$ cat config.mk
export PLATFORM = ihp-sg13g2
export DESIGN_NAME = transpose_stream_ctrl
export DESIGN_NICKNAME = d
export VERILOG_FILES = /design/src/rtl/transpose_stream_ctrl.sv
export SDC_FILE = /design/constraint.sdc
export NUM_CORES = 1
export LEC_CHECK = 0
export BUFFER_PORTS_ARGS = -buffer_cell sg13g2_buf_2
export CAP_MARGIN = 10
export CORE_ASPECT_RATIO = 0.6
export CORE_UTILIZATION = 45
export CTS_CLUSTER_SIZE = 8
export DETAILED_ROUTE_END_ITERATION = 8
export GPL_TIMING_DRIVEN = 0
export PLACE_DENSITY_LB_ADDON = 0.25
export SLEW_MARGIN = 20
export SYNTH_ARGS = -nofsm -noshare
export SYNTH_HDL_FRONTEND = slang
export SYNTH_SLANG_ARGS = --single-unit
$ cat constraint.sdc
create_clock -name clk -period 1.2 [get_ports clk]
set_input_delay 0.12 -clock clk [delete_from_list [all_inputs] [get_ports clk]]
set_output_delay 0.12 -clock clk [all_outputs]
set_load 0.03 [all_outputs]
$ cat src/rtl/transpose_stream_ctrl.sv
// Streaming matrix transpose: loads a SIZE_A x SIZE_B row-major frame into a
// register buffer, then drains it column-by-column as a SIZE_B x SIZE_A stream.
module transpose_stream_ctrl #(
  parameter int SIZE_A = 8,
  parameter int SIZE_B = 8,
  parameter int N_BITS = 22
) (
  input  logic              clk,
  input  logic              rst_n,
  input  logic [N_BITS-1:0] in_data,
  input  logic              in_valid,
  input  logic              in_last,
  output logic              in_ready,
  output logic [N_BITS-1:0] out_data,
  output logic              out_valid,
  output logic              out_last,
  input  logic              out_ready,
  output logic              frame_done,
  output logic              err
);

  localparam int RW    = (SIZE_A > 1) ? $clog2(SIZE_A) : 1;
  localparam int CW    = (SIZE_B > 1) ? $clog2(SIZE_B) : 1;
  localparam int DEPTH = SIZE_A * SIZE_B;
  localparam int AW    = (DEPTH > 1) ? $clog2(DEPTH) : 1;
  localparam logic [RW-1:0] LAST_R = RW'(SIZE_A - 1);
  localparam logic [CW-1:0] LAST_C = CW'(SIZE_B - 1);

  typedef enum logic {LOAD, DRAIN} state_t;
  state_t state, state_nxt;

  // rd_c walks input rows, rd_r walks input columns
  logic [RW-1:0]     wr_r, rd_c;
  logic [CW-1:0]     wr_c, rd_r;
  logic [N_BITS-1:0] mem [DEPTH];
  logic [AW-1:0]     wr_idx, rd_idx;
  logic              wr_fire, rd_fire, wr_final, rd_final;

  assign in_ready  = (state == LOAD);
  assign out_valid = (state == DRAIN);
  assign wr_fire   = in_valid && in_ready;
  assign rd_fire   = out_valid && out_ready;
  assign wr_final  = (wr_r == LAST_R) && (wr_c == LAST_C);
  assign rd_final  = (rd_r == LAST_C) && (rd_c == LAST_R);
  assign wr_idx    = AW'(wr_r) * AW'(SIZE_B) + AW'(wr_c);
  assign rd_idx    = AW'(rd_c) * AW'(SIZE_B) + AW'(rd_r);
  assign out_last  = out_valid && rd_final;
  assign out_data  = out_valid ? mem[rd_idx] : '0;

  always_comb begin
    state_nxt = state;
    case (state)
      LOAD:  if (wr_fire && wr_final) state_nxt = DRAIN;
      DRAIN: if (rd_fire && rd_final) state_nxt = LOAD;
    endcase
  end

  always_ff @(posedge clk or negedge rst_n) begin
    if (!rst_n) state <= LOAD;
    else        state <= state_nxt;
  end

  always_ff @(posedge clk or negedge rst_n) begin
    if (!rst_n) begin
      wr_r       <= '0;
      wr_c       <= '0;
      rd_r       <= '0;
      rd_c       <= '0;
      frame_done <= 1'b0;
      err        <= 1'b0;
    end else begin
      frame_done <= rd_fire && rd_final;
      if (wr_fire) begin
        if (in_last != wr_final) err <= 1'b1;
        if (wr_c == LAST_C) begin
          wr_c <= '0;
          wr_r <= (wr_r == LAST_R) ? '0 : wr_r + RW'(1);
        end else begin
          wr_c <= wr_c + CW'(1);
        end
      end
      if (rd_fire) begin
        if (rd_c == LAST_R) begin
          rd_c <= '0;
          rd_r <= (rd_r == LAST_C) ? '0 : rd_r + CW'(1);
        end else begin
          rd_c <= rd_c + RW'(1);
        end
      end
    end
  end

  // Frame buffer holds no reset: contents are only read after a full load.
  always_ff @(posedge clk) begin
    if (wr_fire) mem[wr_idx] <= in_data;
  end

endmodule

==> flow_summary_export.csv, run 1 <==
group,metric,value,unit
logic_synthesis,synth_comb_area_leader,"multiplexers",
worst_setup_path,worst-endpoint-arrival,2.82,ns
place,dp_cells,6471,
outcome,status,"finished, violations left",
logic_synthesis,synth.area.top_cells,"dfrbpq_1, mux2_1, mux4_1",
worst_setup_path,crit_required,1.08,ns
grt,grt_overflow,0,
sta,min_period,2.942,ns
grt,grtUsageTotal,16.77,%
cells_and_area,areaGrowthSynthToFinish,27.19,%
power,ir_drop,0.02519,V
sta,max-slew-margin-rel,70.83,%
grt,grt_max_degree,17,
worst_setup_path,worst-path-max-fanout,8,
clock_network,clock_path_buffers,4,
sta,fin_skew,0.01718,ns
route,vias_per_cell,6.692,
logic_synthesis,yosysTopAreaCell,"dfrbpq_1",
worst_setup_path,critPathKind,"register to output pin",
floorplan,die_y,444.5,microns
logic_synthesis,synth-xor-area-share,0.1500,%
sta,period_share,245.2,%
worst_setup_path,crit_chain,"buf_1 -> buf_8 -> buf_8 -> buf_8 -> buf_16 -> buf_8 -> buf_8 -> o21ai_1 -> a221oi_1 -> a221oi_1 -> a221oi_1 -> buf_2",
worst_setup_path,cp_slowest_stage_delay,0.57,ns
place,place_ws,-2.565,ns
worst_setup_path,end_kind,"output pin",
route,drtIter0Drc,3310,
power,p_int,120.9,mW
sta,timing.fmax,339.9,MHz
route,drtPass1Iterations,5,
place,place_congestion,0.5144,
route,detail-route-antenna-nets,0,
grt,antenna_found_initial,3,
cells_and_area,nNetsFinal,6918,
logic_synthesis,yosysMostFrequentCell,"mux2_1",
worst_setup_path,cpMaxStageDelayCell,"a221oi_1",
logic_synthesis,yosys_warnings,1,
sta,drv_fanout,2,
grt,grt_pass1_wl,542400,microns
floorplan,tapCellCount,0,
power,powerDensity,1041,nW/um^2
logic_synthesis,synth-main-ff-cell,"dfrbpq_1",
logic_synthesis,synth.cell_area,125800,sq um
clock_network,clk_pin_slew,0.03,ns
sta,timing.final.ws_setup,-1.742,ns
clock_network,clkSinkCount,1423,
logic_synthesis,synth_common_cells,"mux2_1, dfrbpq_1, mux4_1, buf_1, o21ai_1",
route,drc,0,
logic_synthesis,synthSimpleGateAreaFrac,2.566,%
floorplan,coreArea,275900,sq um
sta,worst_pin_slew,0.7314,ns
power,clkPwrFrac,27.0,%
place,io_buffers,31,
logic_synthesis,synth-seq-area-share,55.43,%
place,hpwl,344200,microns
cells_and_area,drive_above_1_share,15.27,%
clock_network,root_buffer,"buf_16",
logic_synthesis,synth-compound-area-share,4.076,%
worst_setup_path,crit_top_cell,"buf_8",
logic_synthesis,ys_ff_latch,1423,
grt,grt_pass1_vias,47545,
logic_synthesis,syn_avg_cell_area,27.43,sq um
sta,rsz0062_at_grt,"yes",
power,leakage,8747,nW
logic_synthesis,synthDistinctLibCells,36,
cells_and_area,fill_cells,12968,
flow_run,drv_cap,0,
route,vias,46225,
floorplan,rows,107,
worst_setup_path,startpoint_type,"register",
route,wl_per_cell,61.95,microns
sta,setup_viol,1436,
power,seqPwrFrac,40.2,%
floorplan,ios,54,
sta,hold_violations,0,
min_path,hold_class,"input port to register",
logic_synthesis,synth_cells,4586,
clock_network,cts_tree,"done",
cells_and_area,stdcell_count,6908,
logic_synthesis,synth_top_area_share,55.43,%
clock_network,clk_latency,0.45,ns
floorplan,start_util,45.59,%
sta,finalMaxSlewViolations,0,
outcome,failed_checks,"fanout limit, setup timing",
power,swShare,27.35,%
clock_network,cts_buffers,227,
floorplan,die_x,717.5,microns
power,switching_power,45.53,mW
route,wl,427900,microns
power,p_comb_share,32.8,%
clock_network,htreeDepth,5,
floorplan,die_area,319000,sq um
logic_synthesis,synth_mux_area_share,29.15,%
-- placed cells by master (no fill, tap or decap), types with 7 or more instances in the layout --
master	n
mux2_1	1477
dfrbpq_1	1419
tiehi	1408
buf_1	504
buf_16	493
mux4_1	254
buf_8	240
o21ai_1	160
nand2b_1	134
a221oi_1	111
buf_4	109
buf_2	99
a21oi_1	96
a22oi_1	69
and2_1	53
nor2_1	49
nor2_2	46
nand2_1	27
a21o_1	18
dlygate4sd3_1	16
a21oi_2	14
or2_1	12
xnor2_1	12
nand3_1	11
mux2_2	10
inv_1	9
nand2_2	9
a21o_2	7
-- cells by family after synthesis --
logic type | after synthesis
muxes | 1741
AOI/OAI and AO/OA | 475
buffers and inverters | 564
and+or+nand+nor | 369
DFF | 1423
xor gates and xnor gates | 13
other | 1
-- sequential cells by signal, indices dropped and copies added, names as in the netlist --
| signal | count |
|---|---|
| err | 1 |
| frame_done | 1 |
| mem | 1408 |
| out_valid | 1 |
| rd_c | 3 |
| rd_r | 3 |
| wr_c | 3 |
| wr_r | 3 |
-- per-layer routing --
layer / global-route usage, % / up-vias / part of all wire, % / routed length [microns]
Metal4: 1.143 / 390 / 4.1 / 17630
Metal1: - / 21423 / - / -
Metal5: 2.705 / - / 4.9 / 20890
Metal2: 27.62 / 22446 / 36 / 152900
Metal3: 34.45 / 1966 / 55 / 236600
-- worst max-delay path: cells and delay by family (launching register included) --
kind                   cells  cell delay, ns
AOI/OAI and AO/OA          4            1.29
buffers and inverters      8            0.86
DFF                        1            0.21
-- path summary, 6_finish.rpt --
check | from | endpoint | slack, ns | cells past startpoint
setup / recovery | rd_r[1]$_DFFE_PN0P_ | out_data[5] | -1.74 | 12
hold / removal | in_data[0] | mem[46][0]$_DFFE_PP_ | 0.11 | 3
setup reg to reg | wr_r[0]$_DFFE_PN0P_ | mem[31][2]$_DFFE_PP_ | -0.61 | 9
hold reg to reg | mem[55][17]$_DFFE_PP_ | mem[55][17]$_DFFE_PP_ | 0.31 | 1
max in group asynchronous | rst_n | wr_c[2]$_DFFE_PN0P_ | 0.33 | 4
min in group asynchronous | rst_n | rd_c[2]$_DFFE_PN0P_ | 0.48 | 3
-- timing repair --
item                                    4_1_cts  5_1_grt
hold buffers                                 16        0
pin swaps                                   122      111
endpoints found under the hold margin        27        0
endpoints found under the setup margin     1443     1441
cloned                                        0        0
setup buffers                                99       84
gates resized for setup                     638      273
-- power by group through the flow --
stage,registers [mW],clock network [mW],logic (mW)
finish,67.0,44.9,54.5
global route,67.0,46.1,54.5
global placement,67.4,0,38.1
detailed placement,67.5,0,43.4
floorplan,67.3,0,22.7
CTS,66.9,44.3,50.2
-- stage by stage --
stage	setup TNS, ns	power, mW	instance area [sq um]	util (%)	hold slack (ns)
after floorplan	-23.89	90.03	136600	-	0.2170
after CTS	-493.22	161.4	156900	56.86	0.0006501
final	-491.97	166.5	160000	57.99	0.1087
after detailed placement	-894.07	110.9	140100	50.78	0.3073
after global placement	-264.01	105.6	136800	49.60	0.3059
after global routing	-528.60	167.6	160000	57.98	0.01973
-- layout make-up --
cell class / instances / area, sq um / area share [%]
Antenna cell: 4 / 21.77 / 0.01361
Buffer: 546 / 12320 / 7.702
Clock buffer: 241 / 10930 / 6.834
Clock inverter: 1 / 5.443 / 0.003403
Inverter: 13 / 94.35 / 0.05898
Multi-Input combinational cell: 2598 / 45490 / 28.44
Sequential cell: 1423 / 69720 / 43.58
Tie cell: 1408 / 10220 / 6.388
Timing Repair Buffer: 674 / 11170 / 6.982
Note: power is estimated with default switching activity, not from simulation.
==> run 2, diff against run 1 <==
--- a/config.mk
+++ b/config.mk
@@ -8,7 +8,8 @@
 export BUFFER_PORTS_ARGS = -buffer_cell sg13g2_buf_2
 export CAP_MARGIN = 10
 export CORE_ASPECT_RATIO = 0.6
-export CORE_UTILIZATION = 45
+export CORE_MARGIN = 17
+export CORE_UTILIZATION = 56
 export CTS_CLUSTER_SIZE = 8
 export DETAILED_ROUTE_END_ITERATION = 8
 export GPL_TIMING_DRIVEN = 0
==> flow_summary_export.csv, run 2 (synthesis results as in run 1) <==
group,metric,value,unit
outcome,status,"finished, violations left",
outcome,failed_checks,"fanout limit, setup timing",
floorplan,tapCellCount,0,
power,p_int,120.7,mW
cells_and_area,layout_common_cells,"mux2_1, dfrbpq_1, tiehi",
sta,hold_violations,0,
sta,period_share,234.5,%
cells_and_area,largest_reg_flops,1408,
power,p_comb_share,32.4,%
grt,grt_max_degree,17,
route,topRoutingLayerUsed,"Metal5",
floorplan,die_x,645.8,microns
grt,grtUsageTotal,19.90,%
grt,grt_overflow,0,
route,drt-metal2-wl,150600,microns
place,place_congestion,0.5312,
cells_and_area,areaGrowthSynthToFinish,27.79,%
route,vias,47905,
floorplan,coreArea,221900,sq um
worst_setup_path,startpoint_type,"register",
grt,antenna_found_initial,1,
floorplan,die_area,259000,sq um
floorplan,die_y,401.1,microns
power,powerDensity,1029,nW/um^2
clock_network,clk_latency,0.46,ns
route,wl_metal3,217500,microns
power,clkPwrFrac,27.1,%
sta,rsz0062_at_grt,"yes",
route,drtIter0Drc,4390,
clock_network,cts_buffers,227,
power,seqPwrFrac,40.5,%
sta,min_period,2.814,ns
place,place_ws,-2.404,ns
route,drtPass1Iterations,5,
worst_setup_path,critPathKind,"register to output pin",
power,swShare,27.04,%
cells_and_area,regMostFlops,"mem",
worst_setup_path,end_kind,"output pin",
clock_network,clkSinkCount,1423,
sta,max-slew-margin-rel,76.25,%
power,ir_drop,0.05356,V
cells_and_area,mostFrequentLayoutCell,"mux2_1",
floorplan,start_util,56.68,%
route,wl,415200,microns
sta,setup_viol,1406,
cells_and_area,nNetsFinal,6929,
sta,fin_skew,0.03201,ns
route,detail-route-antenna-nets,0,
grt,grt_pass1_vias,48001,
worst_setup_path,worst-endpoint-arrival,2.69,ns
sta,timing.final.ws_setup,-1.614,ns
cells_and_area,fin_util,72.43,%
clock_network,htreeDepth,5,
grt,grt_pass1_wl,530000,microns
min_path,hold_class,"input port to register",
sta,hold-worst-slack,0.1244,ns
route,vias_per_cell,6.926,
power,switching_power,44.75,mW
place,hpwl,324600,microns
clock_network,clk_pin_slew,0.03,ns
cells_and_area,drive_above_1_share,15.55,%
floorplan,ios,54,
clock_network,root_buffer,"buf_16",
route,dr_wl_metal4,26430,microns
route,drc,0,
worst_setup_path,crit_required,1.08,ns
sta,timing.fmax,355.4,MHz
sta,worst_pin_slew,0.5954,ns
flow_run,drv_cap,0,
worst_setup_path,worst-path-max-fanout,8,
clock_network,clock_path_buffers,4,
clock_network,cts_tree,"done",
sta,finalMaxSlewViolations,0,
sta,drv_fanout,2,
power,leakage,5440,nW
route,wl_per_cell,60.03,microns
place,io_buffers,31,
floorplan,rows,96,
[run 2: power by group through the flow]
stage / Sequential, mW / Combinational, mW / Clock, mW
4_1_cts: 67.0 / 49.7 / 44.1
3_3_place_gp: 67.4 / 37.1 / 0
5_1_grt: 67.1 / 53.2 / 45.9
2_1_floorplan: 67.3 / 22.7 / 0
3_5_place_dp: 67.5 / 42.2 / 0
6_report: 67.0 / 53.6 / 44.8
[run 2: stage by stage]
stage	power [mW]	instance area (sq um)	setup TNS, ns	instances
floorplan	90.03	136600	-23.89	5993
finish	165.5	160700	-456.75	6917
detailed placement	109.7	140100	-858.35	6470
global route	166.1	160700	-478.58	6915
CTS	160.8	157700	-446.47	6827
global placement	104.5	136800	-238.74	6024
[run 2: timing repair]
item / 4_1_cts / 5_1_grt
setup endpoints to repair: 1443 / 1417
endpoints found under the hold margin: 23 / 0
hold buffers: 12 / 0
pin swaps: 118 / 83
resized for setup: 696 / 239
setup buffers: 108 / 91
[run 2: worst paths after layout]
kind                                startpoint              endpoint  slack [ns]  cells after the start
max in group asynchronous                rst_n   wr_c[2]$_DFFE_PN0P_        0.68                      3
min reg2reg                wr_c[0]$_DFFE_PN0P_   wr_c[0]$_DFFE_PN0P_        0.31                      1
max                        rd_c[1]$_DFFE_PN0P_           out_data[5]       -1.61                     10
max reg2reg                wr_r[0]$_DFFE_PN0P_  mem[31][1]$_DFFE_PP_       -0.59                     10
min in group asynchronous                rst_n  frame_done$_DFF_PN0_        0.18                      2
min                                 in_data[0]  mem[44][0]$_DFFE_PP_        0.12                      3
[run 2: area by class of cell]
type | count | area, sq um
sequential | 1423 | 69720
buffer | 544 | 12310
antenna | 2 | 10.89
clock inverter | 1 | 5.443
tie | 1408 | 10220
timing repair buffer | 687 | 11960
clock buffer | 241 | 10930
multi-input combinational | 2598 | 45470
inverter | 13 | 105.2
fill | 8239 | 61180
[run 2: layer usage]
layer | track usage, % | vias to the layer above
Metal3 | 38.53 | 2752
Metal1 | - | 21450
Metal5 | 3.566 | -
Metal2 | 34.27 | 23199
Metal4 | 2.433 | 504
[run 2: worst max-delay path, cell delays in order, from the launching register on]
cell and delay [ns]:
dfrbpq_1 0.19, buf_8 0.11, nand2_1 0.13, buf_1 0.19, buf_4 0.15, buf_4 0.12, buf_4 0.16, a221oi_1 0.23
a221oi_1 0.32, a221oi_1 0.42, buf_2 0.22
==> run 3, diff against run 2 <==
--- a/config.mk
+++ b/config.mk
@@ -5,6 +5,7 @@
 export SDC_FILE = /design/constraint.sdc
 export NUM_CORES = 1
 export LEC_CHECK = 0
+export ABC_AREA = 1
 export BUFFER_PORTS_ARGS = -buffer_cell sg13g2_buf_2
 export CAP_MARGIN = 10
 export CORE_ASPECT_RATIO = 0.6
==> flow_summary_export.csv, run 3 <==
group,metric,value,unit
route,detail-route-antenna-nets,0,
sta,setup_viol,1438,
floorplan,die_area,274500,sq um
sta,fin_setup_tns,-529.08,ns
logic_synthesis,yosysTopAreaCell,"dfrbpq_1",
logic_synthesis,synth-seq-area-share,52.09,%
grt,grtUsageTotal,25.77,%
sta,timing.final.ws_setup,-1.356,ns
clock_network,htreeDepth,5,
worst_setup_path,critPathBufInv,5,
sta,rsz0062_at_grt,"yes",
route,drc,0,
worst_setup_path,startpoint_type,"register",
worst_setup_path,critPathKind,"register to output pin",
cells_and_area,fill_cells,9851,
clock_network,clock_path_buffers,4,
sta,worst_pin_slew,0.7832,ns
cells_and_area,drive_above_1_share,17.55,%
cells_and_area,stdcell_count,10728,
floorplan,tapCellCount,0,
route,drtIter0Drc,9991,
flow_run,drv_cap,0,
grt,grt_pass1_vias,67667,
cells_and_area,seq_area,69720,sq um
sta,fin_skew,0.02083,ns
worst_setup_path,cp_slowest_stage_delay,0.21,ns
sta,max-slew-margin-rel,68.77,%
grt,antenna_found_initial,8,
route,drtPass1Iterations,5,
outcome,failed_checks,"fanout limit, setup timing",
floorplan,ios,54,
cells_and_area,mostFrequentLayoutCell,"nand2_1",
cells_and_area,layout_common_cells,"nand2_1, o21ai_1, dfrbpq_1",
sta,period_share,213.0,%
floorplan,die_y,412.7,microns
logic_synthesis,synth.area.top_cells,"dfrbpq_1, nand2_1, o21ai_1",
place,dp_cells,10297,
power,ir_drop,0.07164,V
logic_synthesis,synthDistinctLibCells,27,
worst_setup_path,crit_chain,"buf_16 -> buf_8 -> buf_2 -> buf_4 -> nand2b_1 -> nand3_1 -> nand2_1 -> nand3_1 -> nand2_1 -> nor2b_2 -> nand2_2 -> nand2_2 -> nor2b_2 -> buf_8",
clock_network,clk_pin_slew,0.03,ns
cells_and_area,largest_reg_flops,1408,
place,io_buffers,53,
sta,finalMaxSlewViolations,0,
clock_network,cts_tree,"done",
worst_setup_path,end_kind,"output pin",
sta,hold_violations,0,
route,vias_per_cell,7.071,
cells_and_area,nNetsFinal,10735,
worst_setup_path,worst-path-max-fanout,8,
route,drt-metal2-wl,180500,microns
place,placed_area,149600,sq um
grt,grt_pass1_wl,732100,microns
logic_synthesis,yosys_warnings,1,
cells_and_area,multi_input_area,49390,sq um
power,leakage,5489,nW
floorplan,start_util,56.71,%
cells_and_area,regMostFlops,"mem",
floorplan,rows,99,
logic_synthesis,synth_top_area_share,52.09,%
place,hpwl,449500,microns
logic_synthesis,synth_common_cells,"nand2_1, o21ai_1, dfrbpq_1, nand3_1, nand2b_1",
route,vias,75863,
cells_and_area,areaGrowthSynthToFinish,29.08,%
logic_synthesis,synth_cells,8154,
grt,grt_max_degree,17,
clock_network,cts_buffers,227,
route,dr_wl_metal4,78410,microns
min_path,hold_class,"input port to register",
sta,timing.fmax,391.2,MHz
logic_synthesis,synth-main-ff-cell,"dfrbpq_1",
route,wl,574500,microns
floorplan,die_x,665.1,microns
logic_synthesis,synth.cell_area,133800,sq um
sta,min_period,2.556,ns
outcome,status,"finished, violations left",
clock_network,root_buffer,"buf_16",
worst_setup_path,cpMaxStageDelayCell,"dfrbpq_2",
logic_synthesis,ys_ff_latch,1423,
logic_synthesis,syn_avg_cell_area,16.41,sq um
power,p_total,202.0,mW
route,wl_metal3,255800,microns
clock_network,clk_latency,0.46,ns
worst_setup_path,cp_top_family,"simple AND/OR/NAND/NOR gates",
place,place_congestion,0.6630,
clock_network,clkSinkCount,1423,
worst_setup_path,crit_required,1.08,ns
route,wl_per_cell,53.55,microns
cells_and_area,stdcell_area,172800,sq um
power,powerDensity,1169,nW/um^2
worst_setup_path,worst-endpoint-arrival,2.44,ns
floorplan,coreArea,236000,sq um
logic_synthesis,yosysMostFrequentCell,"nand2_1",
sta,drv_fanout,7,
grt,grt_overflow,0,
run 3: worst paths after layout:
kind	from	endpoint	slack, ns	depth (start not counted)
max	rd_r[0]$_DFFE_PN0P_	out_data[12]	-1.36	14
min in group asynchronous	rst_n	out_valid$_DFF_PN0_	0.42	3
min	in_data[10]	mem[10][10]$_DFFE_PP_	0.09	4
max in group asynchronous	rst_n	wr_c[2]$_DFFE_PN0P_	0.16	5
min reg2reg	mem[5][12]$_DFFE_PP_	mem[5][12]$_DFFE_PP_	0.29	2
max reg2reg	out_valid$_DFF_PN0_	mem[46][3]$_DFFE_PP_	-0.51	14
run 3: worst register-to-register path, stage by stage (launching register included):
cell and delay [ns]:
dfrbpq_2 0.21, buf_16 0.10, inv_8 0.03, nand2_2 0.05, buf_8 0.10, inv_8 0.03
nand2_2 0.07, buf_8 0.10, nor2b_2 0.06, buf_8 0.14, nand2_2 0.06, buf_4 0.13
buf_8 0.11, buf_1 0.23, o21ai_1 0.16
run 3: layer usage:
layer   track usage, %  vias to the layer above  part of all wire (%)
Metal4           5.640                     1672                    14
Metal1               -                    31560                     -
Metal5           8.111                        -                    10
Metal3           44.07                     7725                    45
Metal2           44.85                    34906                    31
run 3: power by group:
part,total [mW],internal (mW),switching [mW]
clock network,45.1,29.2,15.9
logic,84.6,30.3,54.3
registers,72.3,70.5,1.76
run 3: cell families (layout without fill, tap and decap cells):
group / Yosys count / in the layout / share of synthesized area [%]
compound gates: 1814 / 1814 / 12.40
xor+xnor: 9 / 9 / 0.09761
buf+inv: 1013 / 2173 / 11.77
flops: 1423 / 1423 / 52.09
other cells: 1 / 1415 / 0.005423
simple gates: 3894 / 3894 / 23.64
run 3: cell type report:
class / count / area share (%)
plain buffers: 791 / 9.514
clock buffers: 241 / 6.328
diodes: 7 / 0.02205
inverters: 221 / 0.7477
tie cells: 1408 / 5.915
clock inverters: 1 / 0.003151
repair buffers: 919 / 8.529
multi-input cells: 5717 / 28.59
flip-flops and latches: 1423 / 40.35
run 3: repair_timing:
action | CTS | global route
pin swaps | 132 | 85
endpoints found under the hold margin | 24 | 0
setup buffers | 112 | 59
setup endpoints to repair | 1436 | 1439
hold buffers | 13 | 0
gates resized for setup | 1128 | 401
run 3: metrics by stage:
stage | hold slack [ns] | util [%] | setup slack [ns]
after detailed placement | 0.2773 | 63.39 | -2.807
after global routing | 0.02105 | 73.19 | -1.481
after CTS | 0.001430 | 71.74 | -1.417
after global placement | 0.2730 | 61.29 | -1.333
final | 0.09302 | 73.20 | -1.356
after floorplan | 0.2170 | - | -0.07762
